===== src/rtl/seg7_scan_2digit_if.sv =====
// Display-side bundle for seg7_scan_2digit: value load in, multiplexed segment/anode pins out.
// master = the core that supplies values, slave = the scan driver.
interface seg7_scan_2digit_if;
   logic       load;
   logic [3:0] value_in;
   logic [6:0] outDisplay;
   logic       an3;
   logic       an4;
   logic       frame;

   modport master (
      output load,
      output value_in,
      input  outDisplay,
      input  an3,
      input  an4,
      input  frame
   );

   modport slave (
      input  load,
      input  value_in,
      output outDisplay,
      output an3,
      output an4,
      output frame
   );
endinterface


===== src/rtl/seg7_scan_2digit.sv =====
// Latches a 4-bit value and scans its tens/units digits onto one active-low 7-seg bus.
// Latency: 1 cycle from (state, cnt, value_q) to the pins; a load is visible on the edge after capture.
// No backpressure: load is level-sensitive and captured on every edge where it is high.
module seg7_scan_2digit #(
   parameter int REFRESH_DIV = 50000,
   parameter int GUARD       = 2,
   parameter bit BLANK_LZ    = 1'b1
) (
   input logic               clk,
   input logic               rst,
   seg7_scan_2digit_if.slave bus
);
   localparam int            CW        = (REFRESH_DIV > 1) ? $clog2(REFRESH_DIV) : 1;
   localparam logic [CW-1:0] CNT_MAX   = CW'(REFRESH_DIV - 1);
   localparam logic [CW-1:0] CNT_GUARD = CW'(GUARD);
   localparam logic [6:0]    SEG_BLANK = 7'b1111111;

   typedef enum logic {S_UNITS, S_TENS} state_t;

   state_t        state;
   logic [CW-1:0] cnt;
   logic [3:0]    value_q;
   logic          scan_done;
   logic [6:0]    seg_q;
   logic          an3_q;
   logic          an4_q;
   logic          frame_q;

   logic          tens;
   logic [3:0]    units;
   logic [6:0]    units_seg;
   logic [6:0]    tens_seg;
   logic [6:0]    seg_d;
   logic          an3_d;
   logic          an4_d;
   logic          wrap;

   function automatic logic [6:0] seg_decode(input logic [3:0] d);
      case (d)
         4'd0:    seg_decode = 7'b0000001;
         4'd1:    seg_decode = 7'b1001111;
         4'd2:    seg_decode = 7'b0010010;
         4'd3:    seg_decode = 7'b0000110;
         4'd4:    seg_decode = 7'b1001100;
         4'd5:    seg_decode = 7'b0100100;
         4'd6:    seg_decode = 7'b0100000;
         4'd7:    seg_decode = 7'b0001111;
         4'd8:    seg_decode = 7'b0000000;
         4'd9:    seg_decode = 7'b0000100;
         default: seg_decode = SEG_BLANK;
      endcase
   endfunction

   always_comb begin
      tens      = (value_q >= 4'd10);
      units     = tens ? (value_q - 4'd10) : value_q;
      units_seg = seg_decode(units);
      tens_seg  = tens ? seg_decode(4'd1) : (BLANK_LZ ? SEG_BLANK : seg_decode(4'd0));
      wrap      = (cnt == CNT_MAX);

      // Both anodes stay off for the first GUARD cycles of a slot so the
      // previous digit's segments never ghost onto the new anode.
      seg_d = SEG_BLANK;
      an3_d = 1'b1;
      an4_d = 1'b1;
      if (cnt >= CNT_GUARD) begin
         if (state == S_UNITS) begin
            an4_d = 1'b0;
            seg_d = units_seg;
         end else begin
            an3_d = 1'b0;
            seg_d = tens_seg;
         end
      end
   end

   always_ff @(posedge clk) begin
      if (rst) begin
         state     <= S_UNITS;
         cnt       <= '0;
         value_q   <= 4'd0;
         scan_done <= 1'b0;
         seg_q     <= SEG_BLANK;
         an3_q     <= 1'b1;
         an4_q     <= 1'b1;
         frame_q   <= 1'b0;
      end else begin
         if (bus.load) begin
            value_q <= bus.value_in;
         end
         cnt <= wrap ? '0 : cnt + 1'b1;
         case (state)
            S_UNITS: if (wrap) state <= S_TENS;
            S_TENS:  if (wrap) state <= S_UNITS;
            default: state <= S_UNITS;
         endcase
         // Delayed one stage so frame lines up with the registered pins.
         scan_done <= wrap && (state == S_TENS);
         frame_q   <= scan_done;
         seg_q     <= seg_d;
         an3_q     <= an3_d;
         an4_q     <= an4_d;
      end
   end

   assign bus.outDisplay = seg_q;
   assign bus.an3        = an3_q;
   assign bus.an4        = an4_q;
   assign bus.frame      = frame_q;
endmodule


===== src/flat_wrapper.sv =====
// flat-port wrapper written by rule: the top's interface ports become plain ports
module seg7_scan_2digit_flat 
#(
   parameter int REFRESH_DIV = 50000,
   parameter int GUARD       = 2,
   parameter bit BLANK_LZ    = 1'b1
)
  (clk, rst, bus_load, bus_value_in, bus_outDisplay, bus_an3, bus_an4, bus_frame);
  seg7_scan_2digit_if bus_i ();
  input logic clk;
  input logic rst;
  input wire logic [$bits(bus_i.load)-1:0] bus_load;
  input wire logic [$bits(bus_i.value_in)-1:0] bus_value_in;
  output wire logic [$bits(bus_i.outDisplay)-1:0] bus_outDisplay;
  output wire logic [$bits(bus_i.an3)-1:0] bus_an3;
  output wire logic [$bits(bus_i.an4)-1:0] bus_an4;
  output wire logic [$bits(bus_i.frame)-1:0] bus_frame;
  assign bus_i.load = bus_load;
  assign bus_i.value_in = bus_value_in;
  assign bus_outDisplay = bus_i.outDisplay;
  assign bus_an3 = bus_i.an3;
  assign bus_an4 = bus_i.an4;
  assign bus_frame = bus_i.frame;
  seg7_scan_2digit #(.REFRESH_DIV(REFRESH_DIV), .GUARD(GUARD), .BLANK_LZ(BLANK_LZ)) u_core (.clk(clk), .rst(rst), .bus(bus_i));
endmodule

===== config.mk =====
export PLATFORM = asap7
export DESIGN_NAME = seg7_scan_2digit_flat
export DESIGN_NICKNAME = d
export VERILOG_FILES = /design/src/rtl/seg7_scan_2digit_if.sv /design/src/rtl/seg7_scan_2digit.sv /design/src/flat_wrapper.sv
export SDC_FILE = /design/constraint.sdc
export NUM_CORES = 1
export LEC_CHECK = 0
export BUFFER_PORTS_ARGS = -buffer_cell BUFx2_ASAP7_75t_R
export CAP_MARGIN = 20
export CORE_ASPECT_RATIO = 0.9
export CORE_UTILIZATION = 33
export CORNER = WC
export CTS_CLUSTER_DIAMETER = 40
export DETAILED_ROUTE_END_ITERATION = 8
export MAX_ROUTING_LAYER = M5
export PLACE_DENSITY = 0.49
export SLEW_MARGIN = 0
export SYNTH_ARGS = -nofsm -noshare
export SYNTH_HDL_FRONTEND = slang
export SYNTH_SLANG_ARGS = --single-unit

===== constraint.sdc =====
# times in ps, capacitances in fF
create_clock -name clk -period 854 [get_ports clk]
set_input_delay 170.8 -clock clk [delete_from_list [all_inputs] [get_ports clk]]
set_output_delay 170.8 -clock clk [all_outputs]
set_load 5 [all_outputs]

======== Word-level counts from Yosys, hierarchy flattened ========
Memory sizes are Yosys's and may differ from the RTL's.
Index checks and enable logic that the tools add are counted.
word-level totals
  flip-flop bits (word level) ............. 32
  bits in read-only memories .............. 112
  bits of input ports ..................... 7
  output and inout port bits .............. 10
  logic and storage cells ................. 27
  memories kept ........................... 1
cells by class
  $add $sub $neg .......................... 2
  order comparisons ....................... 2
  equal/unequal tests ..................... 1
  mux-type cells .......................... 8
  bitwise gates (word level) .............. 2
  reduce and logical (&&, ||, !) cells .... 3
memory list
  memory           depth  width  read ports  clocked after Yosys merged registers in  write ports  RTL line                source
  (no name shown)  16     7      1           0                                        0            seg7_scan_2digit.sv:39  case (d)
operator list
  cell                                                  count
  adder 16 x 1 -> 16 bit, second input constant         1
  equality test 16 bit, second input constant           1
  >= comparator 16 x 2 -> 1 bit, second input constant  1
  two-way mux 7 bit                                     1
  two-way mux 6 bit                                     1
  >= comparator 4 bit, second input constant            1
  two-way mux 1 bit                                     4
  two-way mux 4 bit                                     1
  OR reduction 2 bit                                    2
  subtractor 4 bit, second input constant               1
  NOT 1 bit                                             2
  one-hot mux 1 bit (2 select lines)                    1
  logical AND 1 bit                                     1

======== Logic depth before layout (Yosys ltp) ========
Gate-level depths: netlist (run 1).
An unclocked memory read counts as a cell.
  word-level depth ........................ 4
  gate-level depth with buffers ........... 7
  gate-level depth less buffers ........... 4

======== Least setup slack after synthesis (run 1) ========
Ideal clock, no wire load.
  path type ............................... flip-flop to flip-flop
  start point ............................. reg u_core.cnt[3]
  end point ............................... reg u_core.cnt[14]
  library setup time ...................... 26.9 ps
  data arrival time ....................... 381.5 ps
  data required time ...................... 827.1 ps
  setup slack ............................. 445.7 ps
  stages on the path, launching flop included .. 7
  path buffers ............................ 2
  period minus slack after synthesis ...... 408.3 ps
  cell sequence ........................... DFFHQNx1 > OR5x1 > OR4x1 > BUFx6f > OAI21x1 > OA211x2 > BUFx6f
on the way
  cells in the longest elaborated chain, start to end .. 2
  elaborated cells between the ends (all ways) .. 3
  classes of those cells .................. add/sub: 1; eq/ne: 1; reduce/logical: 1
RTL lines
  what                                                            RTL line                source
  start: declaration                                              seg7_scan_2digit.sv:21  logic [CW-1:0] cnt;
  start signal: assignment                                        seg7_scan_2digit.sv:91  cnt <= wrap ? '0 : cnt + 1'b1;
  branches (longest 2 deep; another with adder 16 x 1 -> 16 bit)  --
Several ways; the timed one is not identified.
A chain may end at the register's enable or synchronous reset.

======== Worst setup path after layout (run 1) ========
  start point ............................. reg u_core.cnt[3]
  end point ............................... reg u_core.cnt[11]
The elaborated chain is that of the path after synthesis.

==> flow_metrics.tcl, run 1 <==
set metrics [dict create \
    status "finished, final reports clean" \
    crit_type "register to register" \
    critPathCaptureType "register" \
    ys_ff_latch 32 \
    cts_buffers 5 \
    grt_pass1_wl_um 548 \
    place_area_um2 23.4 \
    final_hold_viol_count 0 \
    setup_tns_ps 0 \
    rsz0062_at_grt "no" \
    final_net_count 184 \
    num_vias 1323 \
    io_pins 17 \
    period_share_pct 52.2 \
    dp_hpwl_um 243 \
    routed_wl_um 319 \
    seqCellArea_um2 9.33 \
    min_period_ps 445 \
    powerDensity_nw_per_um2 2820 \
    ctsHoldBuffers 0 \
    fill_cells 331 \
    grt_max_degree 15 \
    slew_headroom_pct 54.5 \
    route.detailed.drc 0 \
    synth_ff_type "DFFHQNx1" \
    insertion_delay_ps 75 \
    min_delay_path_depth 1 \
    track_usage_pct 5.33 \
    clk_pin_slew_ps 46 \
    yosys-top-cells-area "DFFHQNx1, BUFx2, INVx1" \
    finalSetupViolCount 0 \
    gp_congestion 0.504 \
    die_y_um 9.74 \
    rows 28 \
    slew_viol_final 0 \
    grt_pass1_vias 1259 \
    synth_cells 170 \
    initial_core_util_pct 34.0 \
    root_buffer "BUFx2" \
    drive_above_1_share_pct 32.6 \
    final_cell_area_um2 24.1 \
    hold_start "u_core.scan_done$_SDFF_PP0_" \
    dp.cells 226 \
    yosys.area.top_type "DFFHQNx1" \
    viasPerCell 5.65 \
    finalPower_mw 0.0680 \
    grt_overflow_total 0 \
    cts_sinks 32 \
    die_area_um2 103 \
    synth_cell_types 27 \
    cts.htree.levels 2 \
    synth.yosys.seq_area_share_pct 42.5 \
    fin_skew_ps 7.52 \
    syn_nets 177 \
    ys.warnings.count 1 \
    antenna_cells 0 \
    cap_violations 0 \
    hold_path_class "register to register" \
    syn2layout_area_growth_pct 9.70 \
    fp.coreArea_um2 64.5 \
    drtPass1Iterations 2 \
    yosys.area.top_type_share_pct 42.5 \
    port_buffers 16 \
    tritoncts "done" \
    syn_avg_cell_area_um2 0.129 \
    worst-path-max-fanout 10 \
    required_ps 910 \
    holdWs_ps 68.7 \
    yosysMostFrequentCell "DFFHQNx1" \
    netlist_area_um2 22.0 \
    arrival_ps 501 \
    drt_iter0_drc 48 \
    cts_resized 0 \
    leakage_nw 282 \
    avgRoutedWirePerCell_um 1.36 \
    multi_input_area_um2 10.3 \
    ir_drop_mv 0.597 \
    fmax_mhz 2250 \
    r2r-end "u_core.cnt[11]$_SDFF_PP0_" \
    final_antenna_net_count 0 \
    reg2reg_depth 4 \
    async_flop_share_pct 0 \
    post-cts-setup-buffer-count 0 \
    cp-start-kind "register" \
    layout.cells.non_filler 234 \
    netlist_top_cells_count "DFFHQNx1, INVx1, BUFx2, AND3x1, NAND2x1" \
    cts_buffer_depth 2 \
    hold_path_end "u_core.bus.frame$_SDFF_PP0_" \
    chipWidth_um 10.6 \
    worst_slew_pin_slew_ps 145 \
    regToRegStartpoint "u_core.cnt[3]$_SDFF_PP0_" \
    r2r_slack_ps 409 \
]
-- stage by stage --
| stage | utilization [%] | worst slack, ps |
|---|---|---|
| 2_1_floorplan | - | 446 |
| 5_1_grt | 37.3 | 396 |
| 6_report | 37.3 | 409 |
| 3_3_place_gp | 36.2 | 416 |
| 4_1_cts | 37.3 | 407 |
| 3_5_place_dp | 36.2 | 413 |
-- kinds of logic after synthesis --
kind of cell	synth area share, %
xor+xnor	3.65
flops	42.5
buf+inv	10.5
compound gates	13.3
fa+ha+maj	0.598
simple gates	29.4
-- worst max path at each step --
stage / startpoint / endpoint / slack (ps) / cells past startpoint
2_1_floorplan: u_core.cnt[3]$_SDFF_PP0_ / u_core.cnt[14]$_SDFF_PP0_ / 446 / 6
4_1_cts: u_core.cnt[3]$_SDFF_PP0_ / u_core.cnt[11]$_SDFF_PP0_ / 407 / 4
5_1_grt: u_core.cnt[3]$_SDFF_PP0_ / u_core.cnt[11]$_SDFF_PP0_ / 396 / 4
3_3_place_gp: u_core.cnt[3]$_SDFF_PP0_ / u_core.cnt[11]$_SDFF_PP0_ / 416 / 4
6_report: u_core.cnt[3]$_SDFF_PP0_ / u_core.cnt[11]$_SDFF_PP0_ / 409 / 4
3_5_place_dp: u_core.cnt[3]$_SDFF_PP0_ / u_core.cnt[11]$_SDFF_PP0_ / 413 / 4
-- layout by cell type, fill, tap and decap left out --
cell type | Yosys | routed
AND2x2 | 8 | 8
XOR2x2 | 4 | 4
AO21x1 | 8 | 8
NOR2x1 | 8 | 8
DFFHQNx1 | 32 | 32
AO32x1 | 1 | 1
INVx1 | 21 | 21
NOR3x1 | 2 | 2
AND3x1 | 10 | 10
NAND2x1 | 10 | 10
AND3x2 | 1 | 1
AND5x1 | 4 | 4
OR3x1 | 8 | 8
INVx3 | 0 | 1
XNOR2x2 | 1 | 1
OR5x1 | 1 | 1
OR2x2 | 9 | 9
OA31x2 | 1 | 1
MAJx2 | 1 | 1
OAI21x1 | 5 | 5
AND4x1 | 3 | 3
OA211x2 | 6 | 6
OA21x2 | 2 | 2
AOI21x1 | 2 | 2
AO222x2 | 1 | 1
BUFx2 | 13 | 22
BUFx10 | 0 | 1
OR4x1 | 5 | 5
-- sequential cells by signal, indices dropped and copies added (netlist names) --
signal                 cells
u_core.cnt                16
u_core.state               1
u_core.value_q             4
u_core.bus.outDisplay      7
u_core.bus.frame           1
u_core.scan_done           1
u_core.bus.an3             1
u_core.bus.an4             1
-- power breakdown --
| group | total, mW | leakage (nW) | internal (mW) | switching, mW |
|---|---|---|---|---|
| logic | 0.00867 | 182 | 0.00430 | 0.00419 |
| clock network | 0.0215 | 11.0 | 0.00978 | 0.0117 |
| registers | 0.0378 | 89.9 | 0.0364 | 0.00133 |
| total | 0.0680 | 282 | 0.0505 | 0.0172 |
-- critical path, stage by stage, from the launching register on --
cell      delay, ps
DFFHQNx1        108
OR5x1           108
OR4x1           111
XOR2x2           70
AND2x2           29
-- metal layers --
layer | track usage [%] | vias to the layer above | routed length, µm
M4 | 2.06 | 13 | 22
M1 | - | 577 | -
M7 | - | - | 0
M3 | 6.99 | 36 | 135
M5 | 1.52 | 0 | 10
M6 | - | 0 | 0
M2 | 9.70 | 697 | 150
-- final cells by class --
| type | count | area share [%] |
|---|---|---|
| Multi-Input combinational cell | 101 | 42.9 |
| Clock buffer | 7 | 2.66 |
| Timing Repair Buffer | 16 | 4.84 |
| Clock inverter | 1 | 0.303 |
| Inverter | 21 | 3.81 |
| Tap cell | 56 | 6.78 |
| Sequential cell | 32 | 38.7 |
No activity file was read; power rests on OpenSTA's default activity.
==> inputs of run 2 (changes only) <==
==> constraint.sdc (replaced) <==
# times in ps, capacitances in fF
create_clock -name clk -period 410 [get_ports clk]
set_input_delay 82 -clock clk [delete_from_list [all_inputs] [get_ports clk]]
set_output_delay 82 -clock clk [all_outputs]
set_load 5 [all_outputs]
==> run 2 against run 1 <==
First-iteration DRC count is 40% lower. Critical path type unchanged. Sequential cell count stayed put. Worst setup slack worse by 400 ps. Clock power is 96% higher. Critical endpoint is now u_core.cnt[8]$_SDFF_PP0_. Sequential share of layout area is 2.1 points lower. Clock skew is 0.37 ps lower. Utilization is 2.2 points higher. Register-to-register slack worse by 400 ps. Die area stayed put. Worst hold slack worse by 36 ps.
==> flow_metrics.tcl, run 2 (same netlist as run 1, synthesis figures left out) <==
set metrics [dict create \
    path_cells "OR5x1 > BUFx2 > OR4x1 > XOR2x2 > AND2x2" \
    cp_slowest_cell "DFFHQNx1" \
    hold_path_class "input pin to register" \
    initial_core_util_pct 34.0 \
    cts_sinks 32 \
    leakage_nw 310 \
    rows 28 \
    ctsHoldBuffers 0 \
    insertion_delay_ps 75 \
    finalPower_mw 0.140 \
    r2r_slack_ps 12 \
    gp_congestion 0.513 \
    cap_violations 0 \
    grt_pass1_vias 1304 \
    cts_buffers 5 \
    syn2layout_area_growth_pct 16.1 \
    fmax_mhz 2510 \
    arrival_ps 453 \
    worst-path-max-fanout 6 \
    num_vias 1383 \
    setup_tns_ps 0 \
    layout_commonest_cell "BUFx2" \
    drt-m2-wl_um 168 \
    root_buffer "BUFx2" \
    clk_pin_slew_ps 43 \
    max_flop_register "u_core.cnt" \
    cp-start-kind "register" \
    cts.htree.levels 2 \
    worst_slew_pin_slew_ps 139 \
    grt_max_degree 12 \
    critPathCaptureType "register" \
    final_antenna_net_count 0 \
    routed_wl_um 345 \
    crit_path_start "u_core.cnt[4]$_SDFF_PP0_" \
    fp.coreArea_um2 64.5 \
    setup_slack_ps 11.7 \
    io_pins 17 \
    final_hold_viol_count 0 \
    regToRegStartpoint "u_core.cnt[4]$_SDFF_PP0_" \
    largest_reg_flops 16 \
    slew_headroom_pct 56.6 \
    grt_pass1_wl_um 583 \
    status "finished, final reports clean" \
    chipWidth_um 10.6 \
    hold_start "rst" \
    r2r-end "u_core.cnt[8]$_SDFF_PP0_" \
    dp.cells 245 \
    cts_buffer_depth 2 \
    place_ws_ps 13.7 \
    avgRoutedWirePerCell_um 1.36 \
    viasPerCell 5.47 \
    reg2reg_depth 5 \
    drt_iter0_drc 29 \
    rsz0062_at_grt "no" \
    final_core_util_pct 39.5 \
    min_period_ps 398 \
    cpPeakStageDelay_ps 94 \
    ir_drop_mv 0.845 \
    powerDensity_nw_per_um2 5490 \
    final_net_count 204 \
    layout.cells.non_filler 253 \
    grt_overflow_total 0 \
    dp_hpwl_um 266 \
    drive_above_1_share_pct 39.1 \
    die_y_um 9.74 \
    port_buffers 16 \
    crit_type "register to register" \
    finalSetupViolCount 0 \
    fin_skew_ps 7.15 \
    period_share_pct 97.1 \
    required_ps 465 \
    wl_m4_um 20 \
    wl_m3_um 146 \
    tritoncts "done" \
    route.detailed.drc 0 \
    final_cell_mix "BUFx2, DFFHQNx1, INVx1" \
    antenna_cells 0 \
    slew_viol_final 0 \
    drtPass1Iterations 3 \
    crit_end "u_core.cnt[8]$_SDFF_PP0_" \
    die_area_um2 103 \
    track_usage_pct 5.77 \
]
## run 2: cell count changes in the layout (fill, tap and decap cells not counted), sizes merged
cell / delta
INV: -1
BUF: +20
## run 2: metrics by stage
| step | hold WS (ps) | cell area, µm² |
|---|---|---|
| global route | 30.1 | 25.5 |
| CTS | 30.9 | 25.4 |
| finish | 33.0 | 25.5 |
| floorplan | 71.3 | 22.0 |
| detailed placement | 72.3 | 24.8 |
| global placement | 72.1 | 24.8 |
## run 2: worst max-delay path, delay by kind of cell (launching register included)
kind                   cells  cell delay, ps
AND/OR/NAND/NOR            3             184
flip-flops                 1              94
XOR/XNOR                   1              56
buffers and inverters      1              45
## run 2: power by group
| group | switching [mW] | internal (mW) | leakage, nW |
|---|---|---|---|
| combinational | 0.00972 | 0.00987 | 211 |
| clock | 0.0226 | 0.0195 | 9.90 |
| sequential | 0.00205 | 0.0759 | 89.9 |
## run 2: layer usage
| metal | part of all wire [%] | global-route usage [%] |
|---|---|---|
| M3 | 42 | 7.38 |
| M4 | 5.8 | 1.98 |
| M5 | 2.9 | 1.64 |
| M2 | 49 | 10.9 |
| M6 | 0 | - |
| M7 | 0 | - |
## run 2: timing repair
item,4_1_cts,5_1_grt
resized for setup,0,0
setup endpoints to repair,0,1
hold endpoints to repair,0,0
setup buffers,0,1
## run 2: final cells by class
| cell class | instances | area [µm²] |
|---|---|---|
| Timing Repair Buffer | 36 | 2.64 |
| Tap cell | 56 | 1.63 |
| Inverter | 21 | 0.919 |
| Multi-Input combinational cell | 101 | 10.3 |
| Fill cell | 310 | 39.0 |
| Sequential cell | 32 | 9.33 |
| Clock buffer | 7 | 0.642 |
## run 2: how the worst min path moves through the flow
| stage | endpoint | slack (ps) | cells after the start |
|---|---|---|---|
| final | u_core.bus.frame$_SDFF_PP0_ | 33 | 2 |
| after global routing | u_core.bus.frame$_SDFF_PP0_ | 30 | 2 |
| after CTS | u_core.bus.frame$_SDFF_PP0_ | 31 | 2 |
| after detailed placement | u_core.bus.frame$_SDFF_PP0_ | 72 | 1 |
| after global placement | u_core.bus.frame$_SDFF_PP0_ | 72 | 1 |
| after floorplan | u_core.bus.frame$_SDFF_PP0_ | 71 | 1 |
==> inputs of run 3 (changes only) <==
--- a/config.mk
+++ b/config.mk
@@ -13,7 +13,7 @@
 export CTS_CLUSTER_DIAMETER = 40
 export DETAILED_ROUTE_END_ITERATION = 8
 export MAX_ROUTING_LAYER = M5
-export PLACE_DENSITY = 0.49
+export PLACE_DENSITY = 0.58
 export SLEW_MARGIN = 0
 export SYNTH_ARGS = -nofsm -noshare
 export SYNTH_HDL_FRONTEND = slang
==> run 3 against run 2 <==
Clock power increased by 85%. Critical path depth unchanged. Die area unchanged. Worst hold slack got worse by 2.5 ps. Sequential cell count unchanged. Power increased by 25%. Combinational power decreased by 3%. Register-to-register slack improved by 3 ps.
==> flow_metrics.tcl, run 3 (same netlist as run 1, synthesis figures left out) <==
set metrics [dict create \
    post-cts-setup-buffer-count 0 \
    slew_viol_final 0 \
    io_pins 17 \
    cap_violations 0 \
    cp-start-kind "register" \
    fill_cells 305 \
    syn2layout_area_growth_pct 19.9 \
    grt_max_degree 12 \
    initial_core_util_pct 34.0 \
    route.detailed.drc 0 \
    tritoncts "done" \
    p_int_mw 0.137 \
    status "finished, final reports clean" \
    routed_wl_um 311 \
    hold_path_class "input pin to register" \
    min_period_ps 395 \
    grt_pass1_vias 1226 \
    max_flop_register "u_core.cnt" \
    cts_resized 0 \
    die_y_um 9.74 \
    swShare_pct 21.7 \
    crit_type "register to register" \
    finalPower_mw 0.175 \
    drt_iter0_drc 24 \
    arrival_ps 457 \
    viasPerCell 5.49 \
    grt_pass1_wl_um 526 \
    avgRoutedWirePerCell_um 1.22 \
    layout.cells.non_filler 254 \
    final_cell_area_um2 26.3 \
    final_hold_viol_count 0 \
    dp_hpwl_um 244 \
    rsz0062_at_grt "no" \
    powerDensity_nw_per_um2 6650 \
    switching_power_mw 0.0380 \
    port_buffers 16 \
    fmax_mhz 2530 \
    ctsHoldBuffers 0 \
    cts_sinks 32 \
    fp.coreArea_um2 64.5 \
    final_net_count 204 \
    clockPowerShare_pct 44.4 \
    slew_headroom_pct 55.5 \
    antenna_cells 0 \
    power.share.combinational_pct 11.0 \
    drtPass1Iterations 3 \
    worst-path-max-fanout 7 \
    clk_pin_slew_ps 51 \
    leakage_nw 333 \
    place_area_um2 25.0 \
    setup_tns_ps 0 \
    cts_buffers 5 \
    final_antenna_net_count 0 \
    ir_drop_mv 1.90 \
    die_area_um2 103 \
    chipWidth_um 10.6 \
    critPathCaptureType "register" \
    cts_buffer_depth 2 \
    cts.htree.levels 2 \
    worst_slew_pin_slew_ps 142 \
    period_share_pct 96.3 \
    final_cell_mix "BUFx2, DFFHQNx1, INVx1" \
    gp_congestion 0.536 \
    largest_reg_flops 16 \
    rows 28 \
    finalSetupViolCount 0 \
    r2r_slack_ps 15 \
    required_ps 472 \
    fin_skew_ps 7.03 \
    seqPwrFrac_pct 44.6 \
    track_usage_pct 5.09 \
    insertion_delay_ps 76 \
    root_buffer "BUFx2" \
    num_vias 1395 \
    dp.cells 246 \
    drive_above_1_share_pct 39.4 \
    layout_commonest_cell "BUFx2" \
    grt_overflow_total 0 \
]
==> run 3: cell types whose count changed in the layout (fill, tap and decap cells not counted) <==
cell	delta
BUFx4f	+1
BUFx10	-1
BUFx6f	+2
BUFx3	-1
BUFx2	-2
BUFx24	+2
==> run 3: through the flow <==
step / utilization, % / hold slack, ps / setup WS (ps)
2_1_floorplan: - / 71.3 / 1.68
3_3_place_gp: 38.7 / 72.1 / 19.4
3_5_place_dp: 38.7 / 72.6 / 14.8
4_1_cts: 40.8 / 29.9 / 12.7
5_1_grt: 40.8 / 26.5 / 0.592
6_report: 40.8 / 30.5 / 15.0
==> run 3: critical path, cell delays in order, from the launching register on <==
cell	delay, ps
DFFHQNx1	88
OR5x1	82
OR4x1	95
BUFx2	55
OAI21x1	19
AND3x2	42
==> run 3: path summary, 6_finish.rpt <==
kind,start,to,cells after the start
worst max-delay path,u_core.cnt[4]$_SDFF_PP0_,u_core.cnt[15]$_SDFF_PP0_,5
worst min-delay path,rst,u_core.bus.frame$_SDFF_PP0_,2
worst max register to register,u_core.cnt[4]$_SDFF_PP0_,u_core.cnt[15]$_SDFF_PP0_,5
worst min register to register,u_core.scan_done$_SDFF_PP0_,u_core.bus.frame$_SDFF_PP0_,1
==> run 3: area by class of cell <==
type / count / area [µm²] / share of cell area [%]
Sequential cell: 32 / 9.33 / 35.4
Clock buffer: 8 / 1.36 / 5.15
Timing Repair Buffer: 36 / 2.77 / 10.5
Multi-Input combinational cell: 101 / 10.3 / 39.2
Inverter: 21 / 0.919 / 3.49
Tap cell: 56 / 1.63 / 6.20
==> run 3: routing by layer <==
| layer | up-vias | GRT usage (%) | wire length (µm) | share of wire (%) |
|---|---|---|---|---|
| M1 | 617 | - | - | - |
| M2 | 722 | 9.78 | 149 | 48 |
| M3 | 43 | 6.31 | 131 | 42 |
| M4 | 13 | 1.59 | 19 | 6.1 |
| M5 | 0 | 1.72 | 11 | 3.5 |
| M6 | 0 | - | 0 | 0 |
| M7 | - | - | 0 | 0 |
==> run 3: power by group through the flow <==
stage,clock [mW],combinational [mW],sequential (mW)
after global routing,0.0812,0.0202,0.0783
final,0.0778,0.0192,0.0781
after CTS,0.0788,0.0194,0.0781
after detailed placement,0,0.0194,0.0812
after global placement,0,0.0193,0.0812
after floorplan,0,0.0167,0.0807
